File: config.mk
export PLATFORM = ihp-sg13g2
export DESIGN_NAME = ps2_key_receiver_flat
export DESIGN_NICKNAME = d
export VERILOG_FILES = /design/src/rtl/ps2_pkg.sv /design/src/rtl/ps2_key_receiver_if.sv /design/src/rtl/ps2_sync_filter.sv /design/src/rtl/ps2_key_receiver.sv /design/src/flat_wrapper.sv
export SDC_FILE = /design/constraint.sdc
export NUM_CORES = 1
export LEC_CHECK = 0
export BUFFER_PORTS_ARGS = -buffer_cell sg13g2_buf_2
export CAP_MARGIN = 20
export CORE_MARGIN = 20
export CORE_UTILIZATION = 55
export CTS_BUF_LIST = sg13g2_buf_2
export DETAILED_ROUTE_END_ITERATION = 10
export PLACE_DENSITY_LB_ADDON = 0.12
export SYNTH_ARGS = -nofsm -noshare
export SYNTH_HDL_FRONTEND = slang
export SYNTH_HIERARCHICAL = 1
export SYNTH_SLANG_ARGS = --single-unit
File: constraint.sdc
create_clock -name clk -period 1.5 [get_ports clk]
set_clock_uncertainty 0.2 [all_clocks]
set_input_delay 0.3 -clock clk [delete_from_list [all_inputs] [get_ports clk]]
set_output_delay 0.3 -clock clk [all_outputs]
set_load 0.02 [all_outputs]
File: src/rtl/ps2_pkg.sv
// ps2_pkg: shared definitions for the PS/2 keyboard receiver.
//   ps2_state_e   deframer state encoding (idle, data bits, parity bit, stop bit)
//   PS2_EXT       extended-code prefix byte
//   PS2_BRK       break (key release) prefix byte
//   PS2_SPACE     space-bar scan code, the default jump key
//   odd_parity_ok returns 1 when data bits plus parity bit hold an odd number of ones
package ps2_pkg;

   typedef enum logic [1:0] {
      StIdle,
      StData,
      StParity,
      StStop
   } ps2_state_e;

   localparam logic [7:0] PS2_EXT   = 8'hE0;
   localparam logic [7:0] PS2_BRK   = 8'hF0;
   localparam logic [7:0] PS2_SPACE = 8'h29;

   function automatic logic odd_parity_ok(input logic [7:0] data, input logic par);
      return ^{data, par};
   endfunction

endpackage

File: src/rtl/ps2_key_receiver_if.sv
// ps2_key_receiver_if: key-event bundle from the PS/2 receiver to the control unit.
//   scan_code    last decoded non-prefix scan code
//   code_valid   one-cycle strobe: scan_code / is_break / is_extended are valid
//   is_break     code was preceded by F0
//   is_extended  code was preceded by E0
//   frame_err    one-cycle strobe: parity error, bad stop bit or timeout
//   key_down     level: jump key currently held
//   jump_pulse   one-cycle strobe on key_down rising
// master = receiver (drives), slave = consumer.
interface ps2_key_receiver_if;
   import ps2_pkg::*;

   logic [7:0] scan_code;
   logic       code_valid;
   logic       is_break;
   logic       is_extended;
   logic       frame_err;
   logic       key_down;
   logic       jump_pulse;

   modport master (
      output scan_code, code_valid, is_break, is_extended, frame_err, key_down, jump_pulse
   );

   modport slave (
      input scan_code, code_valid, is_break, is_extended, frame_err, key_down, jump_pulse
   );

endinterface

File: src/rtl/ps2_sync_filter.sv
// ps2_sync_filter: brings the raw PS/2 lines into the clk domain.
//   clk          system clock
//   rst          asynchronous active-low reset
//   kb_clk_raw   raw PS/2 clock line
//   kb_data_raw  raw PS/2 data line
//   fall         one-cycle strobe on a 1->0 transition of the filtered PS/2 clock
//   data         synchronized PS/2 data, valid to sample while fall is high
module ps2_sync_filter
   import ps2_pkg::*;
#(
   parameter int unsigned FILTER_LEN = 8
) (
   input  logic clk,
   input  logic rst,
   input  logic kb_clk_raw,
   input  logic kb_data_raw,
   output logic fall,
   output logic data
);

   localparam int unsigned CntW = $clog2(FILTER_LEN + 1);

   logic [1:0]      clk_sync_q, data_sync_q;
   logic [CntW-1:0] filt_cnt_q, filt_cnt_d;
   logic            filt_q, filt_d;
   logic            filt_prev_q;

   always_ff @(posedge clk or negedge rst) begin
      if (!rst) begin
         clk_sync_q  <= 2'b11;
         data_sync_q <= 2'b11;
         filt_cnt_q  <= '0;
         filt_q      <= 1'b1;
         filt_prev_q <= 1'b1;
      end else begin
         clk_sync_q  <= {clk_sync_q[0], kb_clk_raw};
         data_sync_q <= {data_sync_q[0], kb_data_raw};
         filt_cnt_q  <= filt_cnt_d;
         filt_q      <= filt_d;
         filt_prev_q <= filt_q;
      end
   end

   // Count consecutive samples that disagree with the filtered level; any agreeing
   // sample restarts the count, so pulses shorter than FILTER_LEN never get through.
   always_comb begin
      filt_cnt_d = '0;
      filt_d     = filt_q;
      if (clk_sync_q[1] != filt_q) begin
         if (filt_cnt_q == CntW'(FILTER_LEN - 1)) begin
            filt_d = clk_sync_q[1];
         end else begin
            filt_cnt_d = filt_cnt_q + 1'b1;
         end
      end
   end

   assign fall = filt_prev_q & ~filt_q;
   assign data = data_sync_q[1];

endmodule

File: src/rtl/ps2_key_receiver.sv
// ps2_key_receiver: PS/2 keyboard front end for the game control unit.
//   clk      system clock, all logic on posedge
//   rst      asynchronous active-low reset
//   KBclk    raw PS/2 clock
//   KBin     raw PS/2 data
//   key_if   key-event outputs (scan code strobe, prefix flags, frame error,
//            jump-key level and pulse)
// Deframes 11-bit frames (start, 8 data LSB first, odd parity, stop), folds E0/F0
// prefixes into flags on the following code, and tracks the jump key.
module ps2_key_receiver
   import ps2_pkg::*;
#(
   parameter int unsigned FILTER_LEN     = 8,
   parameter int unsigned TIMEOUT_CYCLES = 50000,
   parameter logic [7:0]  JUMP_CODE      = PS2_SPACE
) (
   input  logic                 clk,
   input  logic                 rst,
   input  logic                 KBclk,
   input  logic                 KBin,
   ps2_key_receiver_if.master   key_if
);

   localparam int unsigned ToW = $clog2(TIMEOUT_CYCLES + 1);

   logic fall, data;

   ps2_sync_filter #(
      .FILTER_LEN (FILTER_LEN)
   ) u_sync_filter (
      .clk         (clk),
      .rst         (rst),
      .kb_clk_raw  (KBclk),
      .kb_data_raw (KBin),
      .fall        (fall),
      .data        (data)
   );

   // Deframer state
   ps2_state_e     state_q, state_d;
   logic [2:0]     bit_cnt_q, bit_cnt_d;
   logic [7:0]     shift_q, shift_d;
   logic           par_q, par_d;
   logic [ToW-1:0] to_cnt_q, to_cnt_d;
   logic           byte_vld_q, byte_vld_d;
   logic [7:0]     byte_q, byte_d;
   logic           err_q, err_d;
   logic           to_abort;

   // Decoder and jump-key state
   logic       ext_q, ext_d, brk_q, brk_d;
   logic       cv_q, cv_d;
   logic [7:0] sc_q, sc_d;
   logic       ib_q, ib_d, ie_q, ie_d;
   logic       kd_q, kd_d, jp_q, jp_d;

   always_ff @(posedge clk or negedge rst) begin
      if (!rst) begin
         state_q    <= StIdle;
         bit_cnt_q  <= '0;
         shift_q    <= '0;
         par_q      <= 1'b0;
         to_cnt_q   <= '0;
         byte_vld_q <= 1'b0;
         byte_q     <= '0;
         err_q      <= 1'b0;
         ext_q      <= 1'b0;
         brk_q      <= 1'b0;
         cv_q       <= 1'b0;
         sc_q       <= '0;
         ib_q       <= 1'b0;
         ie_q       <= 1'b0;
         kd_q       <= 1'b0;
         jp_q       <= 1'b0;
      end else begin
         state_q    <= state_d;
         bit_cnt_q  <= bit_cnt_d;
         shift_q    <= shift_d;
         par_q      <= par_d;
         to_cnt_q   <= to_cnt_d;
         byte_vld_q <= byte_vld_d;
         byte_q     <= byte_d;
         err_q      <= err_d;
         ext_q      <= ext_d;
         brk_q      <= brk_d;
         cv_q       <= cv_d;
         sc_q       <= sc_d;
         ib_q       <= ib_d;
         ie_q       <= ie_d;
         kd_q       <= kd_d;
         jp_q       <= jp_d;
      end
   end

   // Deframer FSM and mid-frame timeout. A fall always clears the timeout counter,
   // so a timeout can only be taken in a cycle without a fall.
   always_comb begin
      state_d    = state_q;
      bit_cnt_d  = bit_cnt_q;
      shift_d    = shift_q;
      par_d      = par_q;
      to_cnt_d   = to_cnt_q;
      byte_vld_d = 1'b0;
      byte_d     = byte_q;
      err_d      = 1'b0;
      to_abort   = 1'b0;
      if (fall) begin
         to_cnt_d = '0;
         unique case (state_q)
            StIdle: begin
               if (!data) begin
                  state_d   = StData;
                  bit_cnt_d = '0;
               end
            end
            StData: begin
               shift_d   = {data, shift_q[7:1]};
               bit_cnt_d = bit_cnt_q + 3'd1;
               if (bit_cnt_q == 3'd7) begin
                  state_d = StParity;
               end
            end
            StParity: begin
               par_d   = data;
               state_d = StStop;
            end
            StStop: begin
               state_d = StIdle;
               if (data && odd_parity_ok(shift_q, par_q)) begin
                  byte_vld_d = 1'b1;
                  byte_d     = shift_q;
               end else begin
                  err_d = 1'b1;
               end
            end
            default: state_d = StIdle;
         endcase
      end else if (state_q != StIdle) begin
         if (to_cnt_q == ToW'(TIMEOUT_CYCLES - 1)) begin
            state_d  = StIdle;
            to_cnt_d = '0;
            err_d    = 1'b1;
            to_abort = 1'b1;
         end else begin
            to_cnt_d = to_cnt_q + 1'b1;
         end
      end
   end

   // Prefix decoder: E0/F0 only arm flags; any other byte emits one code strobe.
   always_comb begin
      ext_d = ext_q;
      brk_d = brk_q;
      cv_d  = 1'b0;
      sc_d  = sc_q;
      ib_d  = ib_q;
      ie_d  = ie_q;
      if (to_abort) begin
         ext_d = 1'b0;
         brk_d = 1'b0;
      end else if (byte_vld_q) begin
         if (byte_q == PS2_EXT) begin
            ext_d = 1'b1;
         end else if (byte_q == PS2_BRK) begin
            brk_d = 1'b1;
         end else begin
            cv_d  = 1'b1;
            sc_d  = byte_q;
            ib_d  = brk_q;
            ie_d  = ext_q;
            ext_d = 1'b0;
            brk_d = 1'b0;
         end
      end
   end

   // Jump key: repeats while held keep key_down high without extra pulses.
   always_comb begin
      kd_d = kd_q;
      jp_d = 1'b0;
      if (cv_q && (sc_q == JUMP_CODE) && !ie_q) begin
         if (ib_q) begin
            kd_d = 1'b0;
         end else begin
            kd_d = 1'b1;
            jp_d = ~kd_q;
         end
      end
   end

   assign key_if.scan_code   = sc_q;
   assign key_if.code_valid  = cv_q;
   assign key_if.is_break    = ib_q;
   assign key_if.is_extended = ie_q;
   assign key_if.frame_err   = err_q;
   assign key_if.key_down    = kd_q;
   assign key_if.jump_pulse  = jp_q;

endmodule

File: src/flat_wrapper.sv
// flat-port wrapper written by rule: the top's interface ports become plain ports
module ps2_key_receiver_flat import ps2_pkg::*;
#(
   parameter int unsigned FILTER_LEN     = 8,
   parameter int unsigned TIMEOUT_CYCLES = 50000,
   parameter logic [7:0]  JUMP_CODE      = PS2_SPACE
)
  (clk, rst, KBclk, KBin, key_if_scan_code, key_if_code_valid, key_if_is_break, key_if_is_extended, key_if_frame_err, key_if_key_down, key_if_jump_pulse);
  ps2_key_receiver_if key_if_i ();
  input  logic clk;
  input  logic rst;
  input  logic KBclk;
  input  logic KBin;
  output wire logic [$bits(key_if_i.scan_code)-1:0] key_if_scan_code;
  output wire logic [$bits(key_if_i.code_valid)-1:0] key_if_code_valid;
  output wire logic [$bits(key_if_i.is_break)-1:0] key_if_is_break;
  output wire logic [$bits(key_if_i.is_extended)-1:0] key_if_is_extended;
  output wire logic [$bits(key_if_i.frame_err)-1:0] key_if_frame_err;
  output wire logic [$bits(key_if_i.key_down)-1:0] key_if_key_down;
  output wire logic [$bits(key_if_i.jump_pulse)-1:0] key_if_jump_pulse;
  assign key_if_scan_code = key_if_i.scan_code;
  assign key_if_code_valid = key_if_i.code_valid;
  assign key_if_is_break = key_if_i.is_break;
  assign key_if_is_extended = key_if_i.is_extended;
  assign key_if_frame_err = key_if_i.frame_err;
  assign key_if_key_down = key_if_i.key_down;
  assign key_if_jump_pulse = key_if_i.jump_pulse;
  ps2_key_receiver #(.FILTER_LEN(FILTER_LEN), .TIMEOUT_CYCLES(TIMEOUT_CYCLES), .JUMP_CODE(JUMP_CODE)) u_core (.clk(clk), .rst(rst), .KBclk(KBclk), .KBin(KBin), .key_if(key_if_i));
endmodule
==> results of run 1 <==
==> worst register-to-register path, stage delays in order (launching register included) <==
cell and delay [ps]:
dfrbpq_1 210, and4_2 200, nand3_1 130, nor4_2 200
nor2_2 60, buf_1 140, mux2_2 170
==> power by group through the flow <==
stage	Sequential (mW)	Clock, mW	Combinational, mW
floorplan	2.64	0	0.323
CTS	2.60	0.676	0.433
global route	2.61	0.740	0.485
global placement	2.64	0	0.413
detailed placement	2.64	0	0.422
finish	2.60	0.654	0.436
==> Yosys cell counts, drive strengths merged <==
cell    count
dfrbpq     65
nor2       28
mux2       27
nand2      20
xnor2      19
inv        18
nand3      11
o21ai      11
buf         9
nand4       9
nor3        8
nor2b       7
nor4        6
xor2        6
a21oi       5
and2        5
a22oi       4
and4        3
and3        2
nand2b      2
or2         2
a21o        1
==> cell type report <==
type	instances	area, sq um
flip-flops and latches	65	3190
repair buffers	50	457
multi-input cells	176	1980
clock inverters	15	81.6
clock buffers	17	154
inverters	18	98.0
fillers	457	3390
==> final timing paths <==
| check | startpoint | endpoint | depth (start not counted) |
|---|---|---|---|
| max | u_core/to_cnt_q[3] | u_core/key_if.scan_code[7] | 6 |
| min | u_core/u_sync_filter/clk_sync_q[0] | u_core/u_sync_filter/clk_sync_q[1] | 0 |
| max reg2reg | u_core/to_cnt_q[3] | u_core/key_if.scan_code[7] | 6 |
| min reg2reg | u_core/u_sync_filter/clk_sync_q[0] | u_core/u_sync_filter/clk_sync_q[1] | 0 |
| max in group asynchronous | rst | u_core/to_cnt_q[1] | 4 |
| min in group asynchronous | rst | u_core/shift_q[3] | 2 |
==> sequential cells by signal, indices dropped and copies added, names as in the netlist <==
name / flops
u_core/key_if.frame_err: 1
u_core/ext_q: 1
u_core/key_if.jump_pulse: 1
u_core/shift_q: 8
u_core/key_if.code_valid: 1
u_core/byte_vld_q: 1
u_core/u_sync_filter/filt_cnt_q: 4
u_core/byte_q: 8
u_core/state_q: 2
u_core/u_sync_filter/filt_prev_q: 1
u_core/u_sync_filter/filt_q: 1
u_core/key_if.scan_code: 8
u_core/key_if.key_down: 1
u_core/u_sync_filter/data_sync_q: 2
u_core/key_if.is_extended: 1
u_core/bit_cnt_q: 3
u_core/brk_q: 1
u_core/to_cnt_q: 16
u_core/key_if.is_break: 1
u_core/u_sync_filter/clk_sync_q: 2
u_core/par_q: 1
==> stage by stage <==
stage	hold WS [ps]	TNS (ps)	setup WS, ps
2_1_floorplan	-16.4	0	61.5
3_3_place_gp	-14.7	0	92.9
3_5_place_dp	-15.8	0	77.2
4_1_cts	7.43	0	44.6
5_1_grt	12.9	-10.9	-6.64
6_report	2.96	0	64.1
==> logic make-up (layout without fill, tap and decap cells) <==
group	count (synthesis)	count (layout)	synth area share (%)
flip-flops	65	65	58.9
AO/OA/AOI/OAI	21	21	3.72
AND/OR/NAND/NOR	103	103	17.0
buffers and inverters	27	100	4.63
multiplexers	27	27	9.09
XOR/XNOR	25	25	6.71
==> metal layers <==
layer	share of wire, %	up-vias	wire length [microns]	GRT usage (%)
Metal5	0	-	0	0
Metal4	1.1	0	86	0
Metal3	43	23	3230	8.88
Metal2	56	880	4210	14.0
Metal1	-	1093	-	-
==> what timing repair did <==
item | in CTS | in global routing
hold buffers | 4 | 0
resized for setup | 0 | 4
endpoints found under the hold margin | 4 | 0
endpoints found under the setup margin | 0 | 12
==> impl_metrics.yaml, run 1 <==
pwr:
  pwr-share-clk_pct: 17.7
  power_mw: 3.69
  p_int_mw: 2.97
  powerDensity_nw_per_um2: 620
  p_leak_nw: 242
  comb_power_share_pct: 11.8
  power_switching_mw: 0.720
  p_sw_share_pct: 19.5
  ir_worst_vdd_v: 0.00626
  pwr-share-seq_pct: 70.5
setup_path:
  cp_top_family: "simple AND/OR/NAND/NOR gates"
  worstPathMaxFanout: 6
  crit_arrival_ps: 1440
  cp-start-kind: "register"
  crit_chain: "and4_2 -> nand3_1 -> nor4_2 -> nor2_2 -> buf_1 -> mux2_2"
  cp.required_ps: 1510
  r2r_slack_ps: 60
  critPathCaptureType: "register"
  path_class: "reg2reg"
  crit_path_max_incr_delay_ps: 210
  slowest_stage: "dfrbpq_1"
  critPathBufInv: 1
cells_and_area:
  final_util_pct: 63.7
  area_growth_pct: 10.1
  final_common_cell: "dfrbpq_1"
  stdcell_count: 341
  diodes: 0
  drive_gt1_share_pct: 14.7
  final_nets: 332
  final_cell_mix: "64 x dfrbpq_1, 41 x buf_2, 33 x inv_1"
  fin_area_sq_um: 5950
floorplan:
  placementRows: 25
  start_util_pct: 57.9
  die_y_microns: 139
  die_area_sq_um: 19400
  io_pins: 18
  core_sq_um: 9340
  tap_cells: 0
  die_x_microns: 139
clock_tree:
  cts_buffers: 17
  clk_latency_ps: 320
  clkSlewWorstSetupHoldPaths_ps: 60
  cts_tree: "done"
  cts.root.buffer_cell: "buf_2"
  postCtsSetupRepairBufs: 0
  clock-sinks: 65
  htreeDepth: 4
  clockBufferDepth: 2
routing:
  wirelength_microns: 7530
  via_count: 1996
  vias_per_cell: 5.85
  ant_nets: 0
  drt_iter0_drc: 172
  avgRoutedWirePerCell_microns: 22.1
  drc_errors: 0
  firstDrtPassIters: 4
global_route:
  grt_start_max_net_pins: 17
  grt_pass1_vias: 2020
  grt_overflow: 0
  grt_pass1_wl_microns: 12100
  grt_use_total_pct: 5.56
  antenna_found_initial: 0
sta:
  fmax_mhz: 696
  tightest_slew_ps: 306
  report.final.hold_viol_count: 0
  min_period_over_period_pct: 95.7
  drv_fanout: 1
  fin_crit_ps: 1440
  finalSetupViolCount: 0
  max_slew_margin_pct: 87.8
  slew_viol_final: 0
yosys:
  netlist.area_leader.share_pct: 58.9
  ys_warn_count: 5
  synth-seq-area-share_pct: 58.9
  netlist_area_sq_um: 5410
  synth-seq-cells: 65
  netlist_top_cells_area: "dfrbpq_1 59%, mux2_1 8.7%, xnor2_1 5.1%, nor2_1 3.5%, nand2_1 2.7%"
  syn-num-nets: 272
  synth_cell_types: 30
  netlist_instances: 268
  syn_area_per_cell_sq_um: 20.2
  yosys.area.top_type: "dfrbpq_1"
placement:
  io_buffers: 17
  hpwl_microns: 5510
  placed_area_sq_um: 5640
  place_inst: 305
  place.gp.congestion: 0.473
job:
  maxCapViolCount: 0
run_status:
  status: "complete, but fails checks"
  violations: "max-fanout violations"
worst_hold_path:
  min_path_type: "reg2reg"
(Power assumes the default switching activity.)
==> inputs of run 2 (changes only) <==
--- a/config.mk
+++ b/config.mk
@@ -6,10 +6,10 @@
 export NUM_CORES = 1
 export LEC_CHECK = 0
-export BUFFER_PORTS_ARGS = -buffer_cell sg13g2_buf_2
 export CAP_MARGIN = 20
 export CORE_MARGIN = 20
-export CORE_UTILIZATION = 55
+export CORE_UTILIZATION = 57
 export CTS_BUF_LIST = sg13g2_buf_2
 export DETAILED_ROUTE_END_ITERATION = 10
+export DONT_BUFFER_PORTS = 1
 export PLACE_DENSITY_LB_ADDON = 0.12
 export SYNTH_ARGS = -nofsm -noshare
==> constraint.sdc (replaced) <==
create_clock -name clk -period 1.5 [get_ports clk]
set_clock_uncertainty 0.2 [all_clocks]
set_input_delay 0.3 -clock clk [delete_from_list [all_inputs] [get_ports clk]]
set_output_delay 0.3 -clock clk [all_outputs]
set_load 0.005 [all_outputs]
==> run 2 against run 1 <==
Compared with the run above:
- the flow finishes with violations (negative hold slack, max-fanout violations)
- via count down 4.9%
- total power down 1.0%
- die area down 2.5%
- critical path depth unchanged
- register-to-register slack about the same
- flip-flop and latch count unchanged
- cell area down 4.2%
- largest power group unchanged
- sequential share of layout area up 2.3 points
==> impl_metrics.yaml, run 2 (same netlist as run 1, synthesis figures left out) <==
floorplan:
  core_sq_um: 9160
  start_util_pct: 59.0
  die_x_microns: 137
  die_area_sq_um: 18900
  tap_cells: 0
  placementRows: 25
  die_y_microns: 137
  io_pins: 18
job:
  maxCapViolCount: 0
cells_and_area:
  final_common_cell: "dfrbpq_1"
  nFillCells: 448
  top_register: "u_core/to_cnt_q"
  area_growth_pct: 5.47
  diodes: 0
  final_cell_mix: "65 x dfrbpq_1, 33 x inv_1, 26 x nor2_1, 26 x mux2_1, 20 x nand2_1"
  final_nets: 304
  largest_reg_flops: 16
  drive_gt1_share_pct: 8.63
placement:
  io_buffers: 0
  place.gp.congestion: 0.500
  place_ws_ps: 64.7
  hpwl_microns: 4670
routing:
  ant_nets: 0
  firstDrtPassIters: 4
  drc_errors: 0
  avgRoutedWirePerCell_microns: 21.8
  vias_per_cell: 6.07
  via_count: 1899
  drt_iter0_drc: 83
  wirelength_microns: 6820
sta:
  fin_crit_ps: 1420
  hold_slack_ps: -121
  tightest_slew_ps: 206
  max_slew_margin_pct: 91.8
  finalWorstSetupSlack_ps: 78.2
  drv_fanout: 1
  slew_viol_final: 0
  fmax_mhz: 703
  grt_setup_unrepaired: "yes"
  min_period_over_period_pct: 94.8
  report.final.hold_viol_count: 65
  finalSetupViolCount: 0
global_route:
  gr-usage-metal4_pct: 0
  grt_start_max_net_pins: 66
  grt_use_total_pct: 5.31
  grt_overflow: 0
  grt_pass1_wl_microns: 11300
  grt_util_metal2_pct: 13.2
  antenna_found_initial: 0
  grt_pass1_vias: 1912
  grtUsagemetal3_pct: 8.59
  top_usage_layer: "Metal2"
pwr:
  ir_worst_vdd_v: 0.00690
  p_leak_nw: 243
  powerDensity_nw_per_um2: 640
  power_mw: 3.65
setup_path:
  cp-start-kind: "register"
  worstPathMaxFanout: 8
  path_class: "reg2reg"
  crit_arrival_ps: 1420
  cp.required_ps: 1500
  critPathCaptureType: "register"
worst_hold_path:
  min_path_type: "in2async"
run_status:
  status: "complete, but fails checks"
  violations: "negative hold slack, max-fanout violations"
clock_tree:
  clk_latency_ps: 320
  clockBufferDepth: 2
  cts_hold_buf: 3
  cts_buffers: 17
  cts_tree: "done"
  htreeDepth: 4
  clkSlewWorstSetupHoldPaths_ps: 60
  cts.root.buffer_cell: "buf_2"
  clock-sinks: 65
run 2: changes by cell type in the layout (fill, tap and decap cells not counted), sizes merged:
cell,before,now
buf,63,36
dlygate4sd3,4,3
run 2: what timing repair did:
| action | CTS | global route |
|---|---|---|
| setup buffers | 0 | 0 |
| gates resized for setup | 0 | 3 |
| setup endpoints to repair | 0 | 27 |
| endpoints found under the hold margin | 68 | 65 |
run 2: where the power goes:
| group | internal (mW) | total (mW) | switching (mW) |
|---|---|---|---|
| combinational | 0.178 | 0.396 | 0.218 |
| sequential | 2.53 | 2.60 | 0.0677 |
| clock | 0.250 | 0.656 | 0.407 |
| total | 2.96 | 3.65 | 0.692 |
run 2: routing by layer:
layer / vias up / routed length [microns] / part of all wire (%)
Metal4: 0 / 44 / 0.65
Metal3: 16 / 3080 / 45
Metal2: 849 / 3690 / 54
Metal5: - / 0 / 0
Metal1: 1034 / - / -
run 2: worst max-delay path: stages, from the launching register on:
cell and delay, ps:
dfrbpq_1 230, xnor2_1 110, xnor2_1 110, xnor2_1 160, mux2_1 210, buf_2 140
mux2_1 150
run 2: worst paths after layout:
kind | start | endpoint | slack, ps | cells past startpoint
worst max-delay path | u_core/shift_q[3] | u_core/byte_q[4] | 80 | 6
worst min-delay path | rst | u_core/u_sync_filter/filt_cnt_q[0] | -120 | 0
worst max register to register | u_core/shift_q[3] | u_core/byte_q[4] | 80 | 6
worst min register to register | u_core/u_sync_filter/clk_sync_q[0] | u_core/u_sync_filter/clk_sync_q[1] | 0 | 0
max in group asynchronous | rst | u_core/key_if.scan_code[5] | 1160 | 0
min in group clk | u_core/u_sync_filter/clk_sync_q[0] | u_core/u_sync_filter/clk_sync_q[1] | 0 | 0
run 2: stage by stage:
| step | TNS (ps) | std cells | util, % | area [sq um] |
|---|---|---|---|---|
| 2_1_floorplan | 0 | 268 | - | 5410 |
| 3_3_place_gp | 0 | 278 | 59.0 | 5400 |
| 3_5_place_dp | 0 | 278 | 59.0 | 5400 |
| 4_1_cts | 0 | 313 | 62.1 | 5690 |
| 5_1_grt | -1.34 | 313 | 62.3 | 5700 |
| 6_report | 0 | 313 | 62.3 | 5700 |
run 2: layout make-up:
cell class	instances	area [sq um]	share of cell area [%]
inverters	18	98.0	1.72
multi-input cells	176	1990	34.9
clock buffers	17	154	2.70
repair buffers	22	198	3.47
flip-flops and latches	65	3180	55.8
clock inverters	15	81.6	1.43
